===== src/rtl/lattice_sched_if.sv =====
// Host command/data port and cell-array scan port of the lattice sequencer.
// The slave modport is the sequencer's view; master is the host plus cell array.
interface lattice_sched_if #(
  parameter int NCELLS = 16,
  parameter int GEN_W  = 8
);
  logic              cmd_valid;
  logic              cmd_ready;
  logic [2:0]        cmd_op;
  logic [GEN_W-1:0]  cmd_arg;
  logic [3:0]        din;
  logic              din_valid;
  logic              din_ready;
  logic [3:0]        dout;
  logic              dout_valid;
  logic              cell_en;
  logic              scan_en;
  logic [3:0]        scan_in;
  logic [3:0]        scan_out;
  logic [NCELLS-1:0] rnd;
  logic [GEN_W-1:0]  gen;
  logic              busy;

  modport slave (
    input  cmd_valid, cmd_op, cmd_arg, din, din_valid, scan_out,
    output cmd_ready, din_ready, dout, dout_valid, cell_en, scan_en,
           scan_in, rnd, gen, busy
  );

  modport master (
    output cmd_valid, cmd_op, cmd_arg, din, din_valid, scan_out,
    input  cmd_ready, din_ready, dout, dout_valid, cell_en, scan_en,
           scan_in, rnd, gen, busy
  );
endinterface


===== src/rtl/lattice_sched.sv =====
// Lattice-gas row sequencer: scan-chain load/dump, generation stepping,
// per-cell random bits from a 16-bit Galois LFSR and a generation counter.
module lattice_sched #(
  parameter int          NCELLS = 16,
  parameter int          GEN_W  = 8,
  parameter logic [15:0] SEED   = 16'hACE1
) (
  input  logic           clk,
  input  logic           rst_n,
  lattice_sched_if.slave bus
);

  localparam logic [2:0] OP_STEP = 3'b001;
  localparam logic [2:0] OP_RUN  = 3'b010;
  localparam logic [2:0] OP_STOP = 3'b011;
  localparam logic [2:0] OP_LOAD = 3'b100;
  localparam logic [2:0] OP_DUMP = 3'b101;

  localparam logic [15:0] LFSR_MASK = 16'hB400;
  localparam logic [4:0]  LAST_CELL = 5'(NCELLS - 1);

  typedef enum logic [2:0] {
    S_IDLE,
    S_STEP,
    S_RUN,
    S_LOAD,
    S_DUMP
  } state_t;

  state_t           r_state;
  logic [GEN_W-1:0] r_gen;
  logic [15:0]      r_lfsr;
  logic [GEN_W-1:0] r_remaining;
  logic [4:0]       r_count;

  logic             w_cell_en;
  logic             w_cmd_ready;
  logic             w_accept;
  logic             w_stop;
  logic [15:0]      w_lfsr_next;

  assign w_cell_en   = (r_state == S_STEP) || (r_state == S_RUN);
  assign w_cmd_ready = (r_state == S_IDLE) || w_cell_en;
  assign w_accept    = bus.cmd_valid && w_cmd_ready;
  assign w_stop      = w_accept && (bus.cmd_op == OP_STOP);
  assign w_lfsr_next = r_lfsr[0] ? ((r_lfsr >> 1) ^ LFSR_MASK) : (r_lfsr >> 1);

  always_ff @(posedge clk or negedge rst_n) begin
    if (!rst_n) begin
      r_state     <= S_IDLE;
      r_gen       <= '0;
      r_lfsr      <= SEED;
      r_remaining <= '0;
      r_count     <= '0;
    end else begin
      // Cells see the pre-advance rnd during a generation; both move at its end.
      if (w_cell_en) begin
        r_gen  <= r_gen + 1'b1;
        r_lfsr <= w_lfsr_next;
      end

      case (r_state)
        S_IDLE: begin
          if (w_accept) begin
            case (bus.cmd_op)
              OP_STEP: begin
                if (bus.cmd_arg != '0) begin
                  r_state     <= S_STEP;
                  r_remaining <= bus.cmd_arg;
                end
              end
              OP_RUN:  r_state <= S_RUN;
              OP_LOAD: begin
                r_state <= S_LOAD;
                r_count <= '0;
              end
              OP_DUMP: begin
                r_state <= S_DUMP;
                r_count <= '0;
              end
              default: ;
            endcase
          end
        end

        S_STEP: begin
          r_remaining <= r_remaining - 1'b1;
          if (w_stop || (r_remaining == GEN_W'(1))) begin
            r_state <= S_IDLE;
          end
        end

        S_RUN: begin
          if (w_stop) begin
            r_state <= S_IDLE;
          end
        end

        S_LOAD: begin
          if (bus.din_valid) begin
            r_count <= r_count + 1'b1;
            if (r_count == LAST_CELL) begin
              r_state <= S_IDLE;
              r_gen   <= '0;
            end
          end
        end

        S_DUMP: begin
          r_count <= r_count + 1'b1;
          if (r_count == LAST_CELL) begin
            r_state <= S_IDLE;
          end
        end

        default: r_state <= S_IDLE;
      endcase
    end
  end

  // DUMP feeds the chain's tail back into its head so the lattice survives readout.
  assign bus.cmd_ready  = w_cmd_ready;
  assign bus.din_ready  = (r_state == S_LOAD);
  assign bus.cell_en    = w_cell_en;
  assign bus.scan_en    = ((r_state == S_LOAD) && bus.din_valid) || (r_state == S_DUMP);
  assign bus.scan_in    = (r_state == S_LOAD) ? bus.din :
                          (r_state == S_DUMP) ? bus.scan_out : 4'h0;
  assign bus.dout       = (r_state == S_DUMP) ? bus.scan_out : 4'h0;
  assign bus.dout_valid = (r_state == S_DUMP);
  assign bus.rnd        = r_lfsr[NCELLS-1:0];
  assign bus.gen        = r_gen;
  assign bus.busy       = (r_state != S_IDLE);

endmodule

===== src/flat_wrapper.sv =====
// flat-port wrapper written by rule: the top's interface ports become plain ports
module lattice_sched_flat 
#(
  parameter int          NCELLS = 16,
  parameter int          GEN_W  = 8,
  parameter logic [15:0] SEED   = 16'hACE1
)
  (clk, rst_n, bus_cmd_valid, bus_cmd_op, bus_cmd_arg, bus_din, bus_din_valid, bus_scan_out, bus_cmd_ready, bus_din_ready, bus_dout, bus_dout_valid, bus_cell_en, bus_scan_en, bus_scan_in, bus_rnd, bus_gen, bus_busy);
  lattice_sched_if #(.NCELLS(NCELLS), .GEN_W(GEN_W)) bus_i ();
  input  logic clk;
  input  logic rst_n;
  input wire logic [$bits(bus_i.cmd_valid)-1:0] bus_cmd_valid;
  input wire logic [$bits(bus_i.cmd_op)-1:0] bus_cmd_op;
  input wire logic [$bits(bus_i.cmd_arg)-1:0] bus_cmd_arg;
  input wire logic [$bits(bus_i.din)-1:0] bus_din;
  input wire logic [$bits(bus_i.din_valid)-1:0] bus_din_valid;
  input wire logic [$bits(bus_i.scan_out)-1:0] bus_scan_out;
  output wire logic [$bits(bus_i.cmd_ready)-1:0] bus_cmd_ready;
  output wire logic [$bits(bus_i.din_ready)-1:0] bus_din_ready;
  output wire logic [$bits(bus_i.dout)-1:0] bus_dout;
  output wire logic [$bits(bus_i.dout_valid)-1:0] bus_dout_valid;
  output wire logic [$bits(bus_i.cell_en)-1:0] bus_cell_en;
  output wire logic [$bits(bus_i.scan_en)-1:0] bus_scan_en;
  output wire logic [$bits(bus_i.scan_in)-1:0] bus_scan_in;
  output wire logic [$bits(bus_i.rnd)-1:0] bus_rnd;
  output wire logic [$bits(bus_i.gen)-1:0] bus_gen;
  output wire logic [$bits(bus_i.busy)-1:0] bus_busy;
  assign bus_i.cmd_valid = bus_cmd_valid;
  assign bus_i.cmd_op = bus_cmd_op;
  assign bus_i.cmd_arg = bus_cmd_arg;
  assign bus_i.din = bus_din;
  assign bus_i.din_valid = bus_din_valid;
  assign bus_i.scan_out = bus_scan_out;
  assign bus_cmd_ready = bus_i.cmd_ready;
  assign bus_din_ready = bus_i.din_ready;
  assign bus_dout = bus_i.dout;
  assign bus_dout_valid = bus_i.dout_valid;
  assign bus_cell_en = bus_i.cell_en;
  assign bus_scan_en = bus_i.scan_en;
  assign bus_scan_in = bus_i.scan_in;
  assign bus_rnd = bus_i.rnd;
  assign bus_gen = bus_i.gen;
  assign bus_busy = bus_i.busy;
  lattice_sched #(.NCELLS(NCELLS), .GEN_W(GEN_W), .SEED(SEED)) u_core (.clk(clk), .rst_n(rst_n), .bus(bus_i));
endmodule

===== config.mk =====
export PLATFORM = asap7
export DESIGN_NAME = lattice_sched_flat
export DESIGN_NICKNAME = d
export VERILOG_FILES = /design/src/rtl/lattice_sched_if.sv /design/src/rtl/lattice_sched.sv /design/src/flat_wrapper.sv
export SDC_FILE = /design/constraint.sdc
export NUM_CORES = 1
export LEC_CHECK = 0
export BUFFER_PORTS_ARGS = -buffer_cell BUFx2_ASAP7_75t_R
export CAP_MARGIN = 30
export CORE_MARGIN = 1.5
export CORE_UTILIZATION = 60
export CORNER = BC
export CTS_CLUSTER_SIZE = 8
export DETAILED_ROUTE_END_ITERATION = 16
export PLACE_DENSITY = 0.88
export SLEW_MARGIN = 5
export SYNTH_ARGS = -nofsm -noshare
export SYNTH_HDL_FRONTEND = slang
export SYNTH_SLANG_ARGS = --single-unit

===== constraint.sdc =====
# times in ps, capacitances in fF
create_clock -name clk -period 390 [get_ports clk]
set_input_delay 19.5 -clock clk [delete_from_list [all_inputs] [get_ports clk]]
set_output_delay 19.5 -clock clk [all_outputs]
set_load 5 [all_outputs]

# [Yosys cells after proc, flatten, opt, wreduce, memory -nomap -nowiden]
# Index checks and enable logic that the tools add are counted.
[word_totals] ff_bits=40 inputBits=23 elab_cells=68 out_inout_bits=38
[op_classes] n_addsub=3 n_mux=23 n_bitwise=1 n_eq_ne=20 reduce_logical=16
[op_table] cell="$mux W8" count=7
[op_table] cell="$mux W3" count=6
[op_table] cell="$mux W16" count=1
[op_table] cell="$pmux W8 S2" count=1
[op_table] cell="$mux W5" count=3
[op_table] cell="$pmux W3 S5" count=1
[op_table] cell="$pmux W5 S3" count=1
[op_table] cell="$eq A3 B2 Y1 const B" count=4
[op_table] cell="$pmux W3 S4" count=1
[op_table] cell="$ne A2 B2 Y1 const B" count=5
[op_table] cell="$eq A3 B3 Y1 const B" count=3
[op_table] cell="$add A8 B1 Y8 const B" count=1
[op_table] cell="$eq A8 B1 Y1 const B" count=1
[op_table] cell="$mux W4" count=2
[op_table] cell="$reduce_and A4 Y1" count=2
[op_table] cell="$reduce_bool A8 Y1" count=1
[op_table] cell="$sub A8 B1 Y8 const B" count=1
[op_table] cell="$eq A3 B1 Y1 const B" count=2
[op_table] cell="$reduce_and A6 Y1" count=1
[op_table] cell="$reduce_bool A3 Y1" count=2
[op_table] cell="$add A5 B1 Y5 const B" count=1
[op_table] cell="$eq A5 B4 Y1 const B" count=1
[op_table] cell="$ne A5 B5 Y1 const B" count=1
[op_table] cell="$logic_or A1 B1 Y1" count=4
[op_table] cell="other kinds (7)" count=10

# [Depth between registers and ports, before layout]
# Gate-level depths: netlist (run 1).
[depth] word_depth=8 ltp_mapped=8 mapped_depth_nobuf=7

# [Worst setup path after synthesis (run 1)]
# No wires, ideal clock.
[synth_path] path_kind="flip-flop to flip-flop" from="register u_core.r_state[0]" to="register u_core.r_gen[7], in the netlist u_core.bus.gen[7]" stages_incl_launch_ff=8 required_ps=375.2 period_less_slack_ps=221.7 setup_slack_ps=168.3 arrival_time_ps=206.9 path_buffers=1 cell_sequence="DFFASRHQNx1 -> BUFx6f -> XNOR2x1 -> OR5x1 -> OR2x2 -> OR3x2 -> OAI21x1 -> AND3x2"
[synth_between] elab_chain_len=6 word_cells_on_any_way=8 classes_between="3 x eq/ne; 4 x mux; 1 x reduce/logical"
[synth_lines] item="from (decl)" line_no="lattice_sched.sv:30" rtl="state_t r_state;"
[synth_lines] item="from (signal assigned)" line_no="lattice_sched.sv:50" rtl="r_state <= S_IDLE;"
[synth_lines] item="from (signal assigned)" line_no="lattice_sched.sv:68" rtl="r_state <= S_STEP;"
[synth_lines] item="from (signal assigned)" line_no="lattice_sched.sv:72" rtl="OP_RUN: r_state <= S_RUN;"
[synth_lines] item="$eq A3 B1 Y1 / $eq A3 B2 Y1 (equally long branches)" line_no="lattice_sched.sv:42" rtl="assign w_cell_en = (r_state == S_STEP) || (r_state == S_RUN);"
[synth_lines] item="$logic_or A1 B1 Y1" line_no="lattice_sched.sv:42"
[synth_lines] item="$mux W8" line_no="lattice_sched.sv:57" rtl="if (w_cell_en) begin"
[synth_lines] item="$mux W8" line_no="lattice_sched.sv:102" rtl="if (r_count == LAST_CELL) begin"
[synth_lines] item="$mux W8" line_no="lattice_sched.sv:100" rtl="if (bus.din_valid) begin"
[synth_lines] item="$mux W8 (*)" line_no="lattice_sched.sv:62" rtl="case (r_state)"
[synth_lines] item="to (signal assigned)" line_no="lattice_sched.sv:58" rtl="r_gen <= r_gen + 1'b1;"
[synth_lines] item="to (decl)" line_no="lattice_sched.sv:31" rtl="logic [GEN_W-1:0] r_gen;"
# Mark *: on every way between the ends. The rest lies on a longest branch, timed or not.
# A chain may end at the register's enable or synchronous reset.

# [Worst setup path after layout (run 1)]
[layout_path] from="register u_core.r_state[1]" to="output port bus_cell_en"
[layout_between] elab_chain_len=2 word_cells_on_any_way=3 classes_between="2 x eq/ne; 1 x reduce/logical"
[layout_lines] item="$eq A3 B1 Y1 / $eq A3 B2 Y1 (equally long branches)" line_no="lattice_sched.sv:42"
[layout_lines] item="$logic_or A1 B1 Y1 (*)" line_no="lattice_sched.sv:42"
[layout_lines] item="to (decl)" line_no="flat_wrapper.sv:22" rtl="output wire logic [$bits(bus_i.cell_en)-1:0] bus_cell_en;"
# Marked as above.

==> qor.csv, run 1 <==
metric,value,unit
Sw Ratio,0.4533,
R2R Path End,u_core.bus.gen[7],
largest net degree at the start of global routing,41,
total of max-cap violations,0,
Min Hold Slack,-1.467,ps
I/O Pins,61,
# rows,28,
Critical Path Start Type,flop,
top-area cell type share of the netlist area,0.4269,
unrepaired setup endpoints after global routing,false,
path type of the worst setup path,reg2out,
worst skew pair latency,39,ps
post-cts hold buffer count,0,
mapped cell area,35.52,sq um
n_diodes,0,
Synth cell types,28,
IO Port Bufs,60,
Via density,6.473,
gr usage total,0.07237,
sequential share of power,0.299,
minimum clock period,292.6,ps
max_slew headroom,0.5525,
Max VDD drop,7478,uV
Worst Hold Class,in2async,
global-route wire length before repair,1.077,mm
Pins Over Slew Limit,0,
Final period util,0.7503,
dpl cell area,41.16,sq um
# Post-CTS Setup Buffers,0,
CTS buffer count,5,
Die Span Y,10.69,um
Yosys reg bits,40,
NetSw,0.4878,mW
core region area,57.97,sq um
Clock power frac,0.084,
Root Buffer,BUFx2,
initial core utilization,0.6127,
TritonRoute pass-1 iters,3,
clk_skew,3.195,ps
CP arrival,273,ps
ys async rst share,1.000,
TNS Setup,0,ps
WL per Instance,1.637,um
htree depth,2,
vias in the first global route,2406,
post-cts gate resize count,0,
Combinational Power Share,0.618,
Area growth syn-to-layout,17.98,%
syn_area_per_cell,0.1301,sq um
post-route ant nets,0,
clk buf depth,2,
total clock sinks,40,
cell-internal power,0.5882,mW
Die W,10.69,um
final wirelength,671,um
CP Max Fanout,19,
"area leader, netlist",DFFASRHQNx1,
Leak,21.61,nW
Pwr Density,25680,mW/mm^2
DPL Wire Length,531.1,um
Via Count,2654,
Fmax,3417,MHz
layout cell share with drive strength beyond 1,0.3418,
Detailed Route Iter0 Violations,52,
top_reg_cell synth,DFFASRHQNx1,
register area share after synthesis,0.4269,
"Design Area, Final",41.90,sq um
Worst Max-Slew Pin Slew,143.2,ps
global route overflow,0,
status,"finished, violations left",
Synth area leaders,"DFFASRHQNx1, OA21x2, AO21x1",
Synth Instances,273,
R2R Path Start,u_core.r_state[0],
Crit. Startpoint,u_core.r_state[1],
NumNets Final,376,
CP Capture Type,output port,
GP Congestion,0.5428,
# setup viols final,0,
Clock transition at path regs,27,ps
Die ar.,114.3,sq um
DRC Markers,0,
worst reg2reg setup slack,127,ps
final hold vios,1,
TritonCTS clock tree,done,
synth warn,1,
reg2reg path depth,6,
failing checks,negative hold slack,
total power,1.076,mW
Worst Path Required,371,ps
-- area by class of cell --
cell class,count,area [sq um]
inverter,41,1.793
sequential,40,15.16
fill,326,16.07
clock inverter,1,0.07290
clock buffer,7,0.6707
timing repair buffer,60,4.374
multi-input combinational,165,16.45
tap,56,1.633
tie,40,1.750
-- power by group through the flow --
stage / combinational, mW / sequential, mW / clock, mW
6_report: 0.665 / 0.321 / 0.0902
5_1_grt: 0.691 / 0.326 / 0.0945
2_1_floorplan: 0.608 / 0.309 / 0
3_5_place_dp: 0.664 / 0.326 / 0
3_3_place_gp: 0.657 / 0.325 / 0
4_1_cts: 0.666 / 0.321 / 0.0905
-- metal layers --
metal	GRT usage	vias up	wire, um
M1	-	1015	-
M2	0.1509	1447	235
M3	0.1421	162	318
M4	0.03587	30	87
M5	0.02562	0	30
M6	0	0	0
M7	0	-	0
-- registers in the layout (all words and copies together), names as in the netlist --
| register | cells |
|---|---|
| u_core.bus.rnd | 16 |
| u_core.bus.gen | 8 |
| u_core.r_remaining | 8 |
| u_core.r_count | 5 |
| u_core.r_state | 3 |
-- Yosys cell counts (2+ instances only) --
cell type     n
INVx1        41
DFFASRHQNx1  40
AO21x1       25
OR3x1        25
BUFx2        22
OA21x2       22
NAND2x1      14
AND3x1       13
AND2x2       10
OR2x2         9
AO22x1        7
AOI21x1       6
OAI21x1       6
AND4x1        4
OA211x2       4
NOR2x1        3
OR5x1         3
XNOR2x2       3
XOR2x2        3
AND5x1        2
BUFx3         2
BUFx6f        2
XNOR2x1       2
-- cells by family (layout without fill, tap and decap cells) --
family / after synthesis / in the layout / share of synthesized area
and+or+nand+nor: 86 / 86 / 0.2188
AOI/OAI and AO/OA: 71 / 71 / 0.2073
buffers and inverters: 67 / 109 / 0.1088
DFF: 40 / 40 / 0.4269
xor gates and xnor gates: 8 / 8 / 0.03695
other: 1 / 40 / 0.001232
-- layout by cell type (no fill, tap or decap), types with 2 or more instances in the layout --
master and count:
AND3x1 13, OA21x2 22, INVx1 41, XOR2x2 3, BUFx2 66, OR2x2 9, OAI21x1 6, XNOR2x2 3
NAND2x1 14, AO22x1 7, NOR2x1 3, XNOR2x1 2, AOI21x1 6, AND2x2 10, OR3x1 25, TIEHIx1 40
DFFASRHQNx1 40, AO21x1 25, OR5x1 3, OA211x2 4, AND5x1 2, AND4x1 4
-- worst max-delay path by stage --
stage / to
2_1_floorplan: u_core.bus.gen[7]
3_3_place_gp: u_core.bus.gen[7]
3_5_place_dp: u_core.bus.gen[7]
4_1_cts: bus_cell_en
5_1_grt: bus_cell_en
6_report: bus_cell_en
-- critical path, stage by stage, from the launching register on --
cell and delay, ps:
DFFASRHQNx1 67, XNOR2x1 56, OR2x2 31, INVx1 39, BUFx2 35
-- metrics by stage --
stage | hold WS, ps | util | instances | setup slack [ps]
after floorplan | -6.292 | - | 312 | 168.3
after global placement | 47.13 | 0.7100 | 402 | 134.9
after detailed placement | 47.52 | 0.7100 | 402 | 132.0
after CTS | 3.226 | 0.7228 | 410 | 98.96
after global routing | 2.463 | 0.7228 | 410 | 85.89
final | -1.467 | 0.7228 | 410 | 97.39
(Power assumes the default switching activity.)
==> run 2, diff against run 1 <==
--- a/config.mk
+++ b/config.mk
@@ -8,11 +8,11 @@
 export BUFFER_PORTS_ARGS = -buffer_cell BUFx2_ASAP7_75t_R
 export CAP_MARGIN = 30
 export CORE_MARGIN = 1.5
-export CORE_UTILIZATION = 60
+export CORE_UTILIZATION = 50
 export CORNER = BC
 export CTS_CLUSTER_SIZE = 8
 export DETAILED_ROUTE_END_ITERATION = 16
-export PLACE_DENSITY = 0.88
+export PLACE_DENSITY = 0.78
 export SLEW_MARGIN = 5
 export SYNTH_ARGS = -nofsm -noshare
 export SYNTH_HDL_FRONTEND = slang
==> constraint.sdc (replaced) <==
# times in ps, capacitances in fF
create_clock -name clk -period 260 [get_ports clk]
set_input_delay 13 -clock clk [delete_from_list [all_inputs] [get_ports clk]]
set_output_delay 13 -clock clk [all_outputs]
set_load 5 [all_outputs]
==> run 2 against run 1 <==
Against the previous run:
- the flow now finishes without violations
- via count shrank 0.68%
- critical path depth is 1 higher
- cell count up 3.9%
- total power up 53%
- core utilization is 8.9 points lower
- die area increased by 14%
- first-iteration DRC count is 9.6% lower
- wire length increased by 2.4%
- sequential power rose by 46%
- critical endpoint unchanged
- largest cell class unchanged
==> qor.csv, run 2 (synthesized netlist as in run 1, its figures left out) <==
metric,value,unit
Area growth syn-to-layout,20.98,%
path type of the worst setup path,reg2out,
NumNets Final,388,
max reg flops,16,
CP peak stage delay,58,ps
I/O Pins,61,
Die W,11.43,um
sequential share of power,0.286,
total clock sinks,40,
n_diodes,0,
Worst Hold Class,in2async,
post-cts gate resize count,0,
Critical Path Start Type,flop,
status,finished clean,
WL per Instance,1.613,um
max_slew headroom,0.5278,
Leak,22.26,nW
dpl cell area,41.71,sq um
Pwr Density,38230,mW/mm^2
Placed Cells,411,
R2R Path End,u_core.bus.rnd[5],
vias in the first global route,2392,
crit-path cells,INVx1 > BUFx3 > OR2x2 > INVx1 > BUFx2,
Min Hold Slack,3.802,ps
total of max-cap violations,0,
CTS buffer count,5,
DPL Wire Length,535.7,um
Max VDD drop,10470,uV
Final period util,0.9498,
M4 WL post-DR,83,um
Worst path most repeated cell,INVx1,
Via density,6.188,
htree depth,2,
reg2reg path depth,6,
Combinational Power Share,0.632,
# rows,30,
Sw Ratio,0.4485,
Detailed Route Iter0 Violations,47,
# setup viols final,0,
Clock power frac,0.082,
Root Buffer,BUFx2,
global route overflow,0,
TritonCTS clock tree,done,
"commonest non-fill, non-tap cell in the layout",BUFx2,
final wirelength,687,um
clk_skew,3.829,ps
"Design Area, Final",42.97,sq um
final hold vios,0,
TNS Setup,0,ps
IO Port Bufs,60,
worst skew pair latency,40,ps
Layout fillers,402,
M2 Wirelength,273,um
unrepaired setup endpoints after global routing,false,
post-cts hold buffer count,7,
Clock transition at path regs,27,ps
R2R Path Start,u_core.r_state[2],
CP Capture Type,output port,
initial core utilization,0.5239,
Worst Max-Slew Pin Slew,151.1,ps
Worst Path Required,247,ps
Via Count,2636,
Worst path slowest cell,DFFASRHQNx1,
largest net degree at the start of global routing,41,
worst reg2reg setup slack,36,ps
NetSw,0.7368,mW
most frequent cells in the layout,"BUFx2, INVx1, DFFASRHQNx1, TIEHIx1",
gr usage total,0.06272,
clk buf depth,2,
global-route wire length before repair,1.117,mm
DRC Markers,0,
CP Max Fanout,17,
GP Congestion,0.5255,
TritonRoute pass-1 iters,2,
minimum clock period,247.0,ps
CP arrival,234,ps
cell-internal power,0.9059,mW
# Post-CTS Setup Buffers,0,
Die Span Y,11.43,um
M3 routed WL,305,um
Die ar.,130.6,sq um
post-route ant nets,0,
Pins Over Slew Limit,0,
core region area,67.80,sq um
Final Non-Filler Cells,426,
layout cell share with drive strength beyond 1,0.3634,
Fmax,4049,MHz
## run 2: cell count changes in the layout (fill, tap and decap cells not counted), sizes merged
cell / change
BUF: +12
## run 2: worst max-delay path, delay by kind of cell (launching register included)
family                 cells  cell delay, ps
buffers and inverters      4             109
DFF                        1              58
and+or+nand+nor            1              24
## run 2: layer usage
metal | share of wire | vias to the layer above | GRT usage
M5 | 0.036 | 0 | 0.02004
M2 | 0.40 | 1406 | 0.1442
M4 | 0.12 | 25 | 0.03317
M7 | 0 | - | 0
M1 | - | 1039 | -
M6 | 0 | 0 | 0
M3 | 0.44 | 166 | 0.1125
## run 2: worst max path at each step
stage,endpoint,cells after the start,start
after floorplan,u_core.bus.gen[7],7,u_core.r_state[0]
after global routing,bus_cell_en,5,u_core.r_state[2]
after CTS,bus_cell_en,5,u_core.r_state[2]
final,bus_cell_en,5,u_core.r_state[2]
after global placement,u_core.bus.gen[7],6,u_core.r_state[2]
after detailed placement,u_core.bus.gen[7],6,u_core.r_state[2]
## run 2: cell type report
cell class | count | area, sq um | area share
tap | 60 | 1.750 | 0.04072
clock buffer | 7 | 0.6707 | 0.01561
sequential | 40 | 15.16 | 0.3529
multi-input combinational | 165 | 16.45 | 0.3828
inverter | 41 | 1.793 | 0.04174
timing repair buffer | 72 | 5.322 | 0.1239
clock inverter | 1 | 0.07290 | 0.001697
tie | 40 | 1.750 | 0.04072
## run 2: power by group through the flow
stage / registers [mW] / logic [mW] / clock network [mW]
after floorplan: 0.463 / 0.912 / 0
after CTS: 0.469 / 1.04 / 0.138
after global routing: 0.477 / 1.08 / 0.144
after detailed placement: 0.476 / 1.04 / 0
final: 0.469 / 1.04 / 0.135
after global placement: 0.476 / 1.03 / 0
## run 2: metrics by stage
stage / util / power [mW] / worst slack [ps]
2_1_floorplan: - / 1.375 / 38.30
3_3_place_gp: 0.6153 / 1.507 / 45.01
3_5_place_dp: 0.6153 / 1.515 / 41.32
4_1_cts: 0.6338 / 1.651 / 12.38
5_1_grt: 0.6338 / 1.701 / 4.639
6_report: 0.6338 / 1.643 / 13.04
==> run 3, diff against run 2 <==
--- a/config.mk
+++ b/config.mk
@@ -8,11 +8,12 @@
 export BUFFER_PORTS_ARGS = -buffer_cell BUFx2_ASAP7_75t_R
 export CAP_MARGIN = 30
 export CORE_MARGIN = 1.5
-export CORE_UTILIZATION = 50
+export CORE_UTILIZATION = 51
 export CORNER = BC
+export CTS_BUF_LIST = BUFx4_ASAP7_75t_R
 export CTS_CLUSTER_SIZE = 8
 export DETAILED_ROUTE_END_ITERATION = 16
-export PLACE_DENSITY = 0.78
+export PLACE_DENSITY = 0.79
 export SLEW_MARGIN = 5
 export SYNTH_ARGS = -nofsm -noshare
 export SYNTH_HDL_FRONTEND = slang
==> run 3 against run 2 <==
Against the previous run:
- register-to-register slack barely moved
- wire length did not move
- largest power group unchanged
- via count rose by 2.3%
- count of clock-buffer cells in the layout fell by 2
==> qor.csv, run 3 (synthesized netlist as in run 1, its figures left out) <==
metric,value,unit
Combinational Power Share,0.633,
most frequent cells in the layout,"BUFx2, INVx1, DFFASRHQNx1, TIEHIx1",
# Post-CTS Setup Buffers,0,
"Design Area, Final",42.95,sq um
CTS buffer count,5,
Worst Hold Class,in2async,
Pwr Density,38280,mW/mm^2
GP Congestion,0.5350,
dpl cell area,41.71,sq um
Die Span Y,11.35,um
TritonRoute pass-1 iters,2,
initial core utilization,0.5273,
crit-path leading delay family,buffers and inverters,
clk_skew,2.394,ps
post-route ant nets,0,
"Buf+Inv Stages, Crit Path",4,
crit-path cells,XNOR2x1 > BUFx3 > OR2x2 > INVx1 > BUFx3 > BUFx2,
total clock sinks,40,
reg2reg path depth,6,
Detailed Route Iter0 Violations,59,
Via density,6.331,
Clock power frac,0.081,
worst skew pair latency,42,ps
WL per Instance,1.613,um
Layout fillers,375,
CP peak stage delay,49,ps
DP Worst Slack,38.72,ps
unrepaired setup endpoints after global routing,false,
path type of the worst setup path,reg2out,
status,finished clean,
core region area,67.36,sq um
worst reg2reg setup slack,36,ps
final hold vios,0,
Fmax,4107,MHz
gr usage total,0.06739,
DPL Wire Length,527.6,um
largest net degree at the start of global routing,41,
total power,1.644,mW
minimum clock period,243.5,ps
R2R Path Start,u_core.r_state[2],
vias in the first global route,2533,
I/O Pins,61,
Placed Cells,411,
Worst path most repeated cell,BUFx3,
Leak,22.25,nW
Die W,11.35,um
Via Count,2697,
CP Max Fanout,17,
Max VDD drop,8024,uV
Sw Ratio,0.4529,
# setup viols final,0,
Pins Over Slew Limit,0,
max reg flops,16,
sequential share of power,0.286,
CP Capture Type,output port,
Worst Path Required,247,ps
Root Buffer,BUFx4,
TritonCTS clock tree,done,
Final WS setup,16.52,ps
final wirelength,687,um
clk buf depth,2,
DRC Markers,0,
Clock transition at path regs,18,ps
cell-internal power,0.8996,mW
"commonest non-fill, non-tap cell in the layout",BUFx2,
NumNets Final,388,
R2R Path End,u_core.bus.gen[7],
total of max-cap violations,0,
IO Port Bufs,60,
max_slew headroom,0.5527,
Worst path slowest cell,DFFASRHQNx1,
n_diodes,0,
global route overflow,0,
Area growth syn-to-layout,20.94,%
Die ar.,128.7,sq um
Final Non-Filler Cells,426,
Worst Max-Slew Pin Slew,143.1,ps
global-route wire length before repair,1.131,mm
Critical Path Start Type,flop,
NetSw,0.7448,mW
# rows,30,
TNS Setup,0,ps
Final period util,0.9365,
htree depth,2,
CP arrival,230,ps
layout cell share with drive strength beyond 1,0.3634,
run 3: worst max path at each step:
stage                     depth (start not counted)                end              start
after floorplan                                   7  u_core.bus.gen[7]  u_core.r_state[0]
after global placement                            6  u_core.bus.gen[7]  u_core.r_state[2]
after detailed placement                          6  u_core.bus.gen[7]  u_core.r_state[2]
after CTS                                         6        bus_cell_en  u_core.r_state[0]
after global routing                              6        bus_cell_en  u_core.r_state[1]
final                                             6        bus_cell_en  u_core.r_state[0]
run 3: cell type report:
| cell class | instances | area [sq um] | area share |
|---|---|---|---|
| repair buffers | 72 | 5.322 | 0.1239 |
| tie cells | 40 | 1.750 | 0.04073 |
| clock inverters | 3 | 0.2187 | 0.005092 |
| flip-flops and latches | 40 | 15.16 | 0.3530 |
| well taps | 60 | 1.750 | 0.04073 |
| inverters | 41 | 1.793 | 0.04175 |
| multi-input cells | 165 | 16.45 | 0.3829 |
| clock buffers | 5 | 0.5103 | 0.01188 |
run 3: metal layers:
layer	wire [um]	GRT usage	vias to the layer above
M3	306	0.1246	165
M4	94	0.03640	29
M6	0	0	0
M7	0	0	-
M5	26	0.02112	0
M2	260	0.1497	1464
M1	-	-	1039
run 3: what timing repair did:
action                     in CTS  in global routing
hold buffers                    7                  0
gates resized for setup         0                  0
setup endpoints to repair       0                  0
hold endpoints to repair       26                  0
run 3: per-stage QoR:
step / hold slack (ps) / util
global route: 7.824 / 0.6377
floorplan: -12.79 / -
global placement: 42.46 / 0.6193
finish: 5.620 / 0.6377
detailed placement: 42.73 / 0.6193
CTS: 6.035 / 0.6377
run 3: power groups by stage:
stage | clock [mW] | sequential (mW) | combinational (mW)
6_report | 0.133 | 0.471 | 1.04
5_1_grt | 0.140 | 0.478 | 1.09
4_1_cts | 0.135 | 0.471 | 1.04
3_5_place_dp | 0 | 0.477 | 1.04
3_3_place_gp | 0 | 0.475 | 1.03
2_1_floorplan | 0 | 0.463 | 0.912
